<file path="src/rtl/dma_pkg.sv">
// Shared definitions for the OAM DMA engine: FSM states and the default OAM
// destination window.
package dma_pkg;

    typedef enum logic [1:0] {
        StIdle,
        StXfer,
        StDrain
    } dma_state_e;

    localparam logic [15:0] OAM_BASE = 16'hFE00;
    localparam int unsigned OAM_LEN  = 160;

endpackage

</file>
<file path="src/rtl/oam_dma.sv">
// OAM DMA engine: copies LENGTH bytes from {page, 8'h00} to DEST_BASE, one
// byte per cycle, through a registered-read memory port.
module oam_dma
    import dma_pkg::*;
#(
    parameter int unsigned LENGTH    = OAM_LEN,
    parameter logic [15:0] DEST_BASE = OAM_BASE
) (
    input  logic        i_clk,
    input  logic        i_rst,
    input  logic        i_start,
    input  logic [7:0]  i_src_page,
    output logic        o_busy,
    output logic        o_done,
    output logic [15:0] o_mem_rd_addr,
    input  logic [7:0]  i_mem_rd_data,
    output logic        o_mem_wr_en,
    output logic [15:0] o_mem_wr_addr,
    output logic [7:0]  o_mem_wr_data
);

    localparam logic [7:0] LastIdx = 8'(LENGTH - 1);

    dma_state_e state_q;
    logic [7:0] page_q;
    logic [7:0] rd_idx_q;
    logic [7:0] wr_idx_q;
    logic       pend_q;
    logic       done_q;

    always_ff @(posedge i_clk or posedge i_rst) begin
        if (i_rst) begin
            state_q  <= StIdle;
            page_q   <= 8'h00;
            rd_idx_q <= 8'h00;
            wr_idx_q <= 8'h00;
            pend_q   <= 1'b0;
            done_q   <= 1'b0;
        end else begin
            done_q <= 1'b0;
            pend_q <= 1'b0;
            unique case (state_q)
                StIdle: begin
                    if (i_start) begin
                        page_q   <= i_src_page;
                        rd_idx_q <= 8'h00;
                        state_q  <= StXfer;
                    end
                end
                StXfer: begin
                    // The read issued this cycle returns next cycle, so it becomes the pending write.
                    pend_q   <= 1'b1;
                    wr_idx_q <= rd_idx_q;
                    rd_idx_q <= rd_idx_q + 8'h01;
                    if (rd_idx_q == LastIdx) begin
                        state_q <= StDrain;
                    end
                end
                StDrain: begin
                    state_q <= StIdle;
                    done_q  <= 1'b1;
                end
                default: state_q <= StIdle;
            endcase
        end
    end

    always_comb begin
        o_busy        = (state_q != StIdle);
        o_done        = done_q;
        o_mem_rd_addr = 16'h0000;
        if (state_q == StXfer) begin
            o_mem_rd_addr = {page_q, 8'h00} + {8'h00, rd_idx_q};
        end
        o_mem_wr_en   = pend_q;
        o_mem_wr_addr = 16'h0000;
        o_mem_wr_data = 8'h00;
        if (pend_q) begin
            o_mem_wr_addr = DEST_BASE + {8'h00, wr_idx_q};
            o_mem_wr_data = i_mem_rd_data;
        end
    end

endmodule

</file>
<file path="config.mk">
export PLATFORM = asap7
export DESIGN_NAME = oam_dma
export DESIGN_NICKNAME = d
export VERILOG_FILES = /design/src/rtl/dma_pkg.sv /design/src/rtl/oam_dma.sv
export SDC_FILE = /design/constraint.sdc
export NUM_CORES = 1
export LEC_CHECK = 0
export BUFFER_PORTS_ARGS = -buffer_cell BUFx4_ASAP7_75t_R
export CORE_MARGIN = 1.2
export CORE_UTILIZATION = 29
export CORNER = BC
export DETAILED_ROUTE_END_ITERATION = 16
export SETUP_SLACK_MARGIN = 2.0
export SLEW_MARGIN = 0
export SYNTH_ARGS = -nofsm -noshare
export SYNTH_HDL_FRONTEND = slang
export SYNTH_SLANG_ARGS = --single-unit
</file>
<file path="constraint.sdc">
# times in ps, capacitances in fF
create_clock -name i_clk -period 205 [get_ports i_clk]
set_clock_uncertainty 10 [all_clocks]
set_input_delay 0 -clock i_clk [delete_from_list [all_inputs] [get_ports i_clk]]
set_output_delay 0 -clock i_clk [all_outputs]
set_load 0.5 [all_outputs]
</file>
**Word-level counts from Yosys, hierarchy flattened**

Index checks and enable logic that the tools add are counted.

- Add/subtract/negate cells: 3
- Eq/ne operators: 5
- Mux-type cells: 10
- Reductions and logical operators: 6

Operators with widths:

| operator | number |
|---|---|
| $mux 16 | 2 |
| $add 16x8->16 | 1 |
| $mux 8 | 2 |
| $pmux 8 s2 | 1 |
| $add 10x9->11 const A | 1 |
| $add 8x1->8 const B | 1 |
| $eq 8x8->1 const B | 1 |
| $reduce_and 2->1 | 3 |
| $mux 2 | 2 |
| $ne 2x2->1 const B | 2 |
| $pmux 2 s2 | 1 |
| $reduce_bool 2->1 | 2 |
| $eq 2x1->1 const B | 1 |
| $eq 2x2->1 const B | 1 |
| $logic_not 2->1 | 1 |
| $mux 1 | 2 |

- Bits in registers: 28
- Input bits: 19
- Output and inout port bits: 43
- Word-level logic and storage cells: 30

**Longest topological paths before layout**

Gate-level depths: netlist (run 1).

- Depth after elaboration: 3
- Gate-level depth with buffers: 7
- Mapped depth without buffers: 4

**Least setup slack after synthesis (run 1)**

No wires, ideal clock.

- Path type: flip-flop to flip-flop
- Start: register rd_idx_q[4]
- End: register rd_idx_q[7]
- Setup time: 15.4 ps
- Data arrival time: 149.4 ps
- Data required time: 179.6 ps
- Slack: 30.2 ps
- Cell stages (with the launch flop): 5
- Buffers on the path: 0
- Clock period less this slack: 174.8 ps
- Cell sequence: DFFASRHQNx1 > OR5x1 > OR3x1 > XNOR2x1 > OAI22x1

- Word-level cells in the longest chain between the ends: 2

Ends and longest elaborated chain:

| item | line | RTL |
|---|---|---|
| start: declaration | oam_dma.sv:26 | `logic [7:0] rd_idx_q;` |
| start signal: assignment | oam_dma.sv:54 | `rd_idx_q <= rd_idx_q + 8'h01;` |
| $add 8x1->8 | oam_dma.sv:54 |  |
| $pmux 8 s2 | oam_dma.sv:42 | `unique case (state_q)` |

No other way between the ends.
A chain may end at the register's enable or synchronous reset.

**Worst setup path after layout (run 1)**

- Start: register state_q[0]
- End: output port o_mem_rd_addr[10]

- Word-level cells in the longest chain between the ends: 2

Ends and longest elaborated chain:

| item | line | RTL |
|---|---|---|
| start: declaration | oam_dma.sv:24 | `dma_state_e state_q;` |
| start signal: assignment | oam_dma.sv:33 | `state_q <= StIdle;` |
| start signal: assignment | oam_dma.sv:47 | `state_q <= StXfer;` |
| start signal: assignment | oam_dma.sv:56 | `state_q <= StDrain;` |
| $eq 2x1->1 | oam_dma.sv:72 | `if (state_q == StXfer) begin` |
| $mux 16 | oam_dma.sv:72 |  |
| end: declaration | oam_dma.sv:15 | `output logic [15:0] o_mem_rd_addr,` |

No other way between the ends.

==> results of run 1 <==
## worst min-delay path: stages
cell,delay [ps]
BUFx2_ASAP7_75t_R,10
BUFx4_ASAP7_75t_R,17
BUFx2_ASAP7_75t_R,12
OA21x2_ASAP7_75t_R,15
BUFx2_ASAP7_75t_R,12
## state kept, by name (all words and copies together) (netlist names)
signal	cells
page_q	8
state_q	2
wr_idx_q	8
o_done	1
rd_idx_q	8
o_mem_wr_en	1
## metal layers
metal | vias up | share of wire, % | GRT usage [%]
M2 | 977 | 42 | 11.7
M3 | 91 | 45 | 9.04
M5 | 0 | 4.5 | 1.66
M6 | 0 | 0 | 0
M7 | - | 0 | 0
M1 | 713 | - | -
M4 | 26 | 8.3 | 1.54
## synthesized netlist by cell type (2+ instances only)
| cell type | n | area, um2 |
|---|---|---|
| OAI22x1_ASAP7_75t_R | 3 | 0.437 |
| NAND2x1_ASAP7_75t_R | 13 | 1.14 |
| DFFASRHQNx1_ASAP7_75t_R | 28 | 10.6 |
| BUFx3_ASAP7_75t_R | 3 | 0.262 |
| OR4x1_ASAP7_75t_R | 2 | 0.204 |
| AND2x2_ASAP7_75t_R | 11 | 0.962 |
| BUFx4f_ASAP7_75t_R | 2 | 0.233 |
| AOI21x1_ASAP7_75t_R | 5 | 0.583 |
| BUFx2_ASAP7_75t_R | 10 | 0.729 |
| NOR2x1_ASAP7_75t_R | 20 | 1.75 |
| OR3x1_ASAP7_75t_R | 4 | 0.350 |
| BUFx6f_ASAP7_75t_R | 3 | 0.437 |
| OR5x1_ASAP7_75t_R | 2 | 0.233 |
| AND3x1_ASAP7_75t_R | 11 | 0.962 |
| OA21x2_ASAP7_75t_R | 17 | 1.74 |
| OAI21x1_ASAP7_75t_R | 2 | 0.233 |
| INVx1_ASAP7_75t_R | 15 | 0.656 |
## area by class of cell
| type | instances | area share (%) |
|---|---|---|
| Multi-Input combinational cell | 98 | 28.2 |
| Tap cell | 64 | 5.51 |
| Clock buffer | 4 | 1.16 |
| Sequential cell | 28 | 31.3 |
| Timing Repair Buffer | 103 | 28.1 |
| Tie cell | 29 | 3.74 |
| Inverter | 15 | 1.98 |
## through the flow
| step | power, mW | setup WS (ps) | hold slack (ps) | cell area, um2 | util, % |
|---|---|---|---|---|---|
| floorplan | 0.737 | 30.2 | -5.12 | 23.8 | - |
| global placement | 0.975 | 22.0 | 11.8 | 31.1 | 41.1 |
| detailed placement | 0.976 | 20.7 | 11.9 | 31.1 | 41.1 |
| CTS | 1.12 | 2.17 | 2.93 | 33.8 | 44.7 |
| global route | 1.16 | 4.68 | 1.99 | 33.9 | 44.8 |
| finish | 1.11 | 14.5 | 3.38 | 33.9 | 44.8 |
## timing repair
action	4_1_cts	5_1_grt
hold buffers	29	0
gates resized for setup	2	2
setup buffers	2	1
setup endpoints to repair	8	3
hold endpoints to repair	43	0
## path summary, 6_finish.rpt
path	slack (ps)	endpoint	cells past startpoint
min reg2reg	32	wr_idx_q[6]	1
min	3	page_q[4]	5
min in group asynchronous	11	o_mem_wr_en	6
max reg2reg	23	page_q[2]	6
max in group asynchronous	154	rd_idx_q[0]	6
max	15	o_mem_rd_addr[10]	5
## cells by family after synthesis
family,share of synthesized area (%)
and+or+nand+nor,26.3
buffers and inverters,10.3
AOI/OAI and AO/OA,15.3
DFF,47.0
other,0.387
xor gates and xnor gates,0.775
## power groups by stage
stage	Clock, mW	Sequential [mW]	Combinational [mW]
final	0.104	0.405	0.600
after global routing	0.110	0.413	0.636
after CTS	0.104	0.406	0.606
after detailed placement	0	0.411	0.564
after global placement	0	0.414	0.561
after floorplan	0	0.416	0.321
==> qor_table.md, run 1 <==
| Quantity | Reported |
|---|---|
| Outcome | finished clean |
| Gr ovfl total | 0 |
| Internal power | 762 uW |
| Family with the most delay on the worst path | buffers and inverters |
| Cell area after synthesis | 22.6 um2 |
| Antenna diode instance count | 0 |
| Largest voltage drop on the vdd net | 0.00636 V |
| Overall via count from detail_route | 1807 |
| Most common cell after layout, fill and taps aside | BUFx4_ASAP7_75t_R |
| Clock tree from TritonCTS | done |
| M4 wirelength from detailed routing | 41 um |
| Clock slew seen by the registers of the worst setup and hold paths | 34 ps |
| Inserted Clock Buffers | 3 |
| Final critical-path required period | 190 ps |
| Critical path data arrival time | 180 ps |
| Average cell area after synthesis | 0.140 um2 |
| Clock power share | 9.3% |
| Cell type of the slowest stage on the worst timing path | DFFASRHQNx1_ASAP7_75t_R |
| Setup repair after global routing missed its margin | false |
| Portion of total power attributed to sequential cells | 36.6% |
| Wire length of the first global-routing pass | 795 um |
| Fill cells | 396 |
| Switching component of the power | 347 uW |
| Layout cell share with drive strength beyond 1 | 50.5% |
| Clk sink count | 28 |
| Clock Tree Buf Depth | 2 |
| Start point of the critical path | state_q[0] |
| Final setup TNS | 0 ps |
| Nets | 297 |
| Areal power density over the cells | 32700 nW/um2 |
| Worst hold path type | input port to flop |
| Count of different cell masters after synthesis | 27 |
| Post-synthesis instance total | 161 |
| Die area | 126 um2 |
| Leak pwr | 20.0 nW |
| Starting utilization of the core area | 29.9% |
| Final Slew Violations | 0 |
| Placed cell count | 305 |
| Part of the power in combinational logic | 54.1% |
| Multi-input gate area | 9.56 um2 |
| Number of max-cap violations | 0 |
| Footprint of the flip-flops and latches | 10.6 um2 |
| Core region area | 75.6 um2 |
| Total number of placement rows | 32 |
| Top library cells by usage in the layout, fill and taps aside | 60 x BUFx4_ASAP7_75t_R, 32 x BUFx2_ASAP7_75t_R, 28 x DFFASRHQNx1_ASAP7_75t_R, 28 x TIEHIx1_ASAP7_75t_R, 20 x NOR2x1_ASAP7_75t_R |
| Number of storage elements in the synthesis netlist | 28 |
| Detailed Route WL | 494 um |
| Chip height | 11.2 um |
| Final Hold Viols | 0 |
| Drt initial violations | 33 |
| Weighted congestion reported at the end of routability-driven placement | 0.527 |
| Yosys warnings | 1 |
| Residual antenna-violating net count after detailed routing | 0 |
| Area growth from synthesis to layout | 50.1% |
| CP peak stage delay | 53 ps |
| DR WL M3 | 224 um |
| Prevailing post-synth register cell | DFFASRHQNx1_ASAP7_75t_R |
| Sequential area share after synthesis | 47.0% |
| Cell-by-cell trace of the critical path | INVx2 -> NAND2x1 -> BUFx6f -> NOR2x1 -> BUFx4 |
| WL M2 | 206 um |
| Worst min-delay path startpoint | i_src_page[4] |
| Crit-path max FO | 18 |
| Number of detailed-route iterations in the first pass | 4 |
| Global-route total usage across every layer | 4.89% |
| Fin crit share | 92.9% |
| Reg-to-reg startpoint | state_q[1] |
| Net switching share of the total power | 31.3% |
| Share of flip-flops with an asynchronous set or reset | 100% |
| Total buffers and inverters traversed by the critical path | 3 |
| Clock latency of the later-clocked register in the worst-skew pair | 38 ps |
| Number of I/O pins | 62 |
| Maximum number of pins on one net before global-route repair | 29 |
| Critical path startpoint category | flop |
| Worst-case headroom to the max-slew limit | 79.5% |
| Kind of capture point of the worst setup path | output pin |
| Highest Clock Rate | 5250 MHz |
| Final routed DRC violation total | 0 |
| Final standard cell count with taps included and fillers excluded | 341 |
| Average wire per cell in the routed design | 1.45 um |
| Clk Tree Root Cell | BUFx2_ASAP7_75t_R |
| Transition at the pin with the smallest max-transition slack | 65.6 ps |
| Count of port buffers added during placement | 60 |
| Count of final setup violators | 0 |
| Half-perimeter wire length after placement | 382 um |
| Vias in the first global route | 1669 |
| Crit Path Class | flop to output pin |
| H-tree depth | 1 |
| Worst Path Required | 195 ps |
| X dimension of the die | 11.2 um |
| Via-per-instance ratio | 5.30 |
(Power assumes the default switching activity.)
==> run 2, diff against run 1 <==
--- a/config.mk
+++ b/config.mk
@@ -10,6 +10,7 @@
 export CORE_UTILIZATION = 29
 export CORNER = BC
 export DETAILED_ROUTE_END_ITERATION = 16
+export GPL_TIMING_DRIVEN = 0
 export SETUP_SLACK_MARGIN = 2.0
 export SLEW_MARGIN = 0
 export SYNTH_ARGS = -nofsm -noshare
==> qor_table.md, run 2 (same netlist as run 1, synthesis figures left out) <==
| Quantity | Reported |
|---|---|
| Core region area | 75.6 um2 |
| Final Hold Viols | 0 |
| Clk sink count | 28 |
| Antenna diode instance count | 0 |
| Largest registers ranked by flip-flop count | page_q x8, rd_idx_q x8, wr_idx_q x8 |
| Count of port buffers added during placement | 60 |
| Gr ovfl total | 0 |
| Vias in the first global route | 1679 |
| Setup repair after global routing missed its margin | false |
| Flop2flop setup slack | 13 ps |
| Critical path data arrival time | 185 ps |
| Worst hold-check slack | 1.39 ps |
| Most common cell after layout, fill and taps aside | BUFx4_ASAP7_75t_R |
| Via-per-instance ratio | 5.23 |
| Highest Clock Rate | 5140 MHz |
| CP peak stage delay | 47 ps |
| Largest voltage drop on the vdd net | 0.00510 V |
| Clk Tree Root Cell | BUFx2_ASAP7_75t_R |
| Residual antenna-violating net count after detailed routing | 0 |
| Transition at the pin with the smallest max-transition slack | 174 ps |
| Final setup TNS | 0 ps |
| Worst-case headroom to the max-slew limit | 45.5% |
| Chip height | 11.2 um |
| Die area | 126 um2 |
| Final routed DRC violation total | 0 |
| Worst hold path type | input port to flop |
| Area growth from synthesis to layout | 53.1% |
| Kind of capture point of the worst setup path | output pin |
| Overall via count from detail_route | 1825 |
| Outcome | finished clean |
| Weighted congestion reported at the end of routability-driven placement | 0.575 |
| Maximum number of pins on one net before global-route repair | 29 |
| H-tree depth | 1 |
| Cell type of the slowest stage on the worst timing path | DFFASRHQNx1_ASAP7_75t_R |
| Global-route total usage across every layer | 4.97% |
| Starting utilization of the core area | 29.9% |
| Inserted Clock Buffers | 3 |
| Clock tree from TritonCTS | done |
| Detailed Route WL | 511 um |
| Drt initial violations | 43 |
| Worst Path Required | 195 ps |
| Post-place instance area | 31.8 um2 |
| Critical path startpoint category | flop |
| Cell-by-cell trace of the critical path | BUFx6f -> INVx2 -> NAND2x2 -> BUFx4f -> NOR2x1 -> BUFx4 |
| Wire length of the first global-routing pass | 800 um |
| Final critical-path required period | 195 ps |
| Nets | 305 |
| Clock latency of the later-clocked register in the worst-skew pair | 39 ps |
| Layout cell share with drive strength beyond 1 | 52.6% |
| Areal power density over the cells | 31500 nW/um2 |
| Finished Cell Area | 34.6 um2 |
| Final Slew Violations | 0 |
| Clock slew seen by the registers of the worst setup and hold paths | 37 ps |
| Fin crit share | 95.0% |
| Top library cells by usage in the layout, fill and taps aside | 60 x BUFx4_ASAP7_75t_R, 45 x BUFx2_ASAP7_75t_R, 28 x DFFASRHQNx1_ASAP7_75t_R, 28 x TIEHIx1_ASAP7_75t_R, 20 x NOR2x1_ASAP7_75t_R |
| X dimension of the die | 11.2 um |
| Number of I/O pins | 62 |
| Count of final setup violators | 0 |
| Crit-path max FO | 10 |
| Crit Path Class | flop to output pin |
| Leak pwr | 21.0 nW |
| Number of detailed-route iterations in the first pass | 3 |
| Clock Tree Buf Depth | 2 |
| Number of max-cap violations | 0 |
| Total number of placement rows | 32 |
| Half-perimeter wire length after placement | 381 um |
| Average wire per cell in the routed design | 1.46 um |
-- run 2: cell types whose count changed in the layout (fill, tap and decap cells not counted), moves of 2 or more --
cell | previous run | this run
BUFx2_ASAP7_75t_R | 32 | 45
BUFx4f_ASAP7_75t_R | 0 | 3
BUFx6f_ASAP7_75t_R | 1 | 3
BUFx3_ASAP7_75t_R | 13 | 3
-- run 2: worst paths after layout --
check	cells after the start	to	start
worst max-delay path	6	o_mem_rd_addr[4]	state_q[0]
worst min-delay path	5	page_q[2]	i_src_page[2]
worst max register to register	7	page_q[7]	state_q[1]
worst min register to register	1	wr_idx_q[4]	wr_idx_q[4]
max in group asynchronous	3	rd_idx_q[4]	i_rst
min in group asynchronous	3	wr_idx_q[6]	i_rst
-- run 2: per-stage QoR --
step | cells | setup WS [ps] | utilization (%) | power [mW]
floorplan | 188 | 30.2 | - | 0.737
global placement | 312 | 22.8 | 42.0 | 0.967
detailed placement | 312 | 22.9 | 42.0 | 0.969
CTS | 344 | 2.60 | 45.3 | 1.10
global route | 349 | 4.13 | 45.8 | 1.14
finish | 349 | 10.3 | 45.8 | 1.09
-- run 2: area by class of cell --
type | instances | area (um2)
Multi-Input combinational cell | 98 | 9.62
Timing Repair Buffer | 93 | 8.54
Clock buffer | 3 | 0.219
Inverter | 15 | 0.685
Tie cell | 29 | 1.27
Clock inverter | 1 | 0.0729
Fill cell | 398 | 41.0
Tap cell | 64 | 1.87
Buffer | 18 | 1.69
Sequential cell | 28 | 10.6
-- run 2: timing repair --
action	CTS	global route
resized for setup	3	1
endpoints found under the hold margin	39	5
pin swaps	1	0
setup endpoints to repair	17	13
setup buffers	1	0
hold buffers	27	5
-- run 2: worst max-delay path: cells and delay by family (launching register included) --
kind / cells / cell delay, ps
flip-flops: 1 / 47
AND/OR/NAND/NOR: 2 / 21
buffers and inverters: 4 / 72
-- run 2: routing by layer --
| layer | global-route usage, % | routed length, um |
|---|---|---|
| M7 | 0 | 0 |
| M5 | 2.16 | 26 |
| M3 | 8.99 | 223 |
| M6 | 0 | 0 |
| M4 | 1.61 | 45 |
| M2 | 11.7 | 215 |
-- run 2: power by group --
group / leakage [nW] / internal (mW) / switching [mW]
logic: 17.6 / 0.392 / 0.188
registers: 3.27 / 0.324 / 0.0968
clock network: 0.179 / 0.0233 / 0.0667
total: 21.0 / 0.739 / 0.351
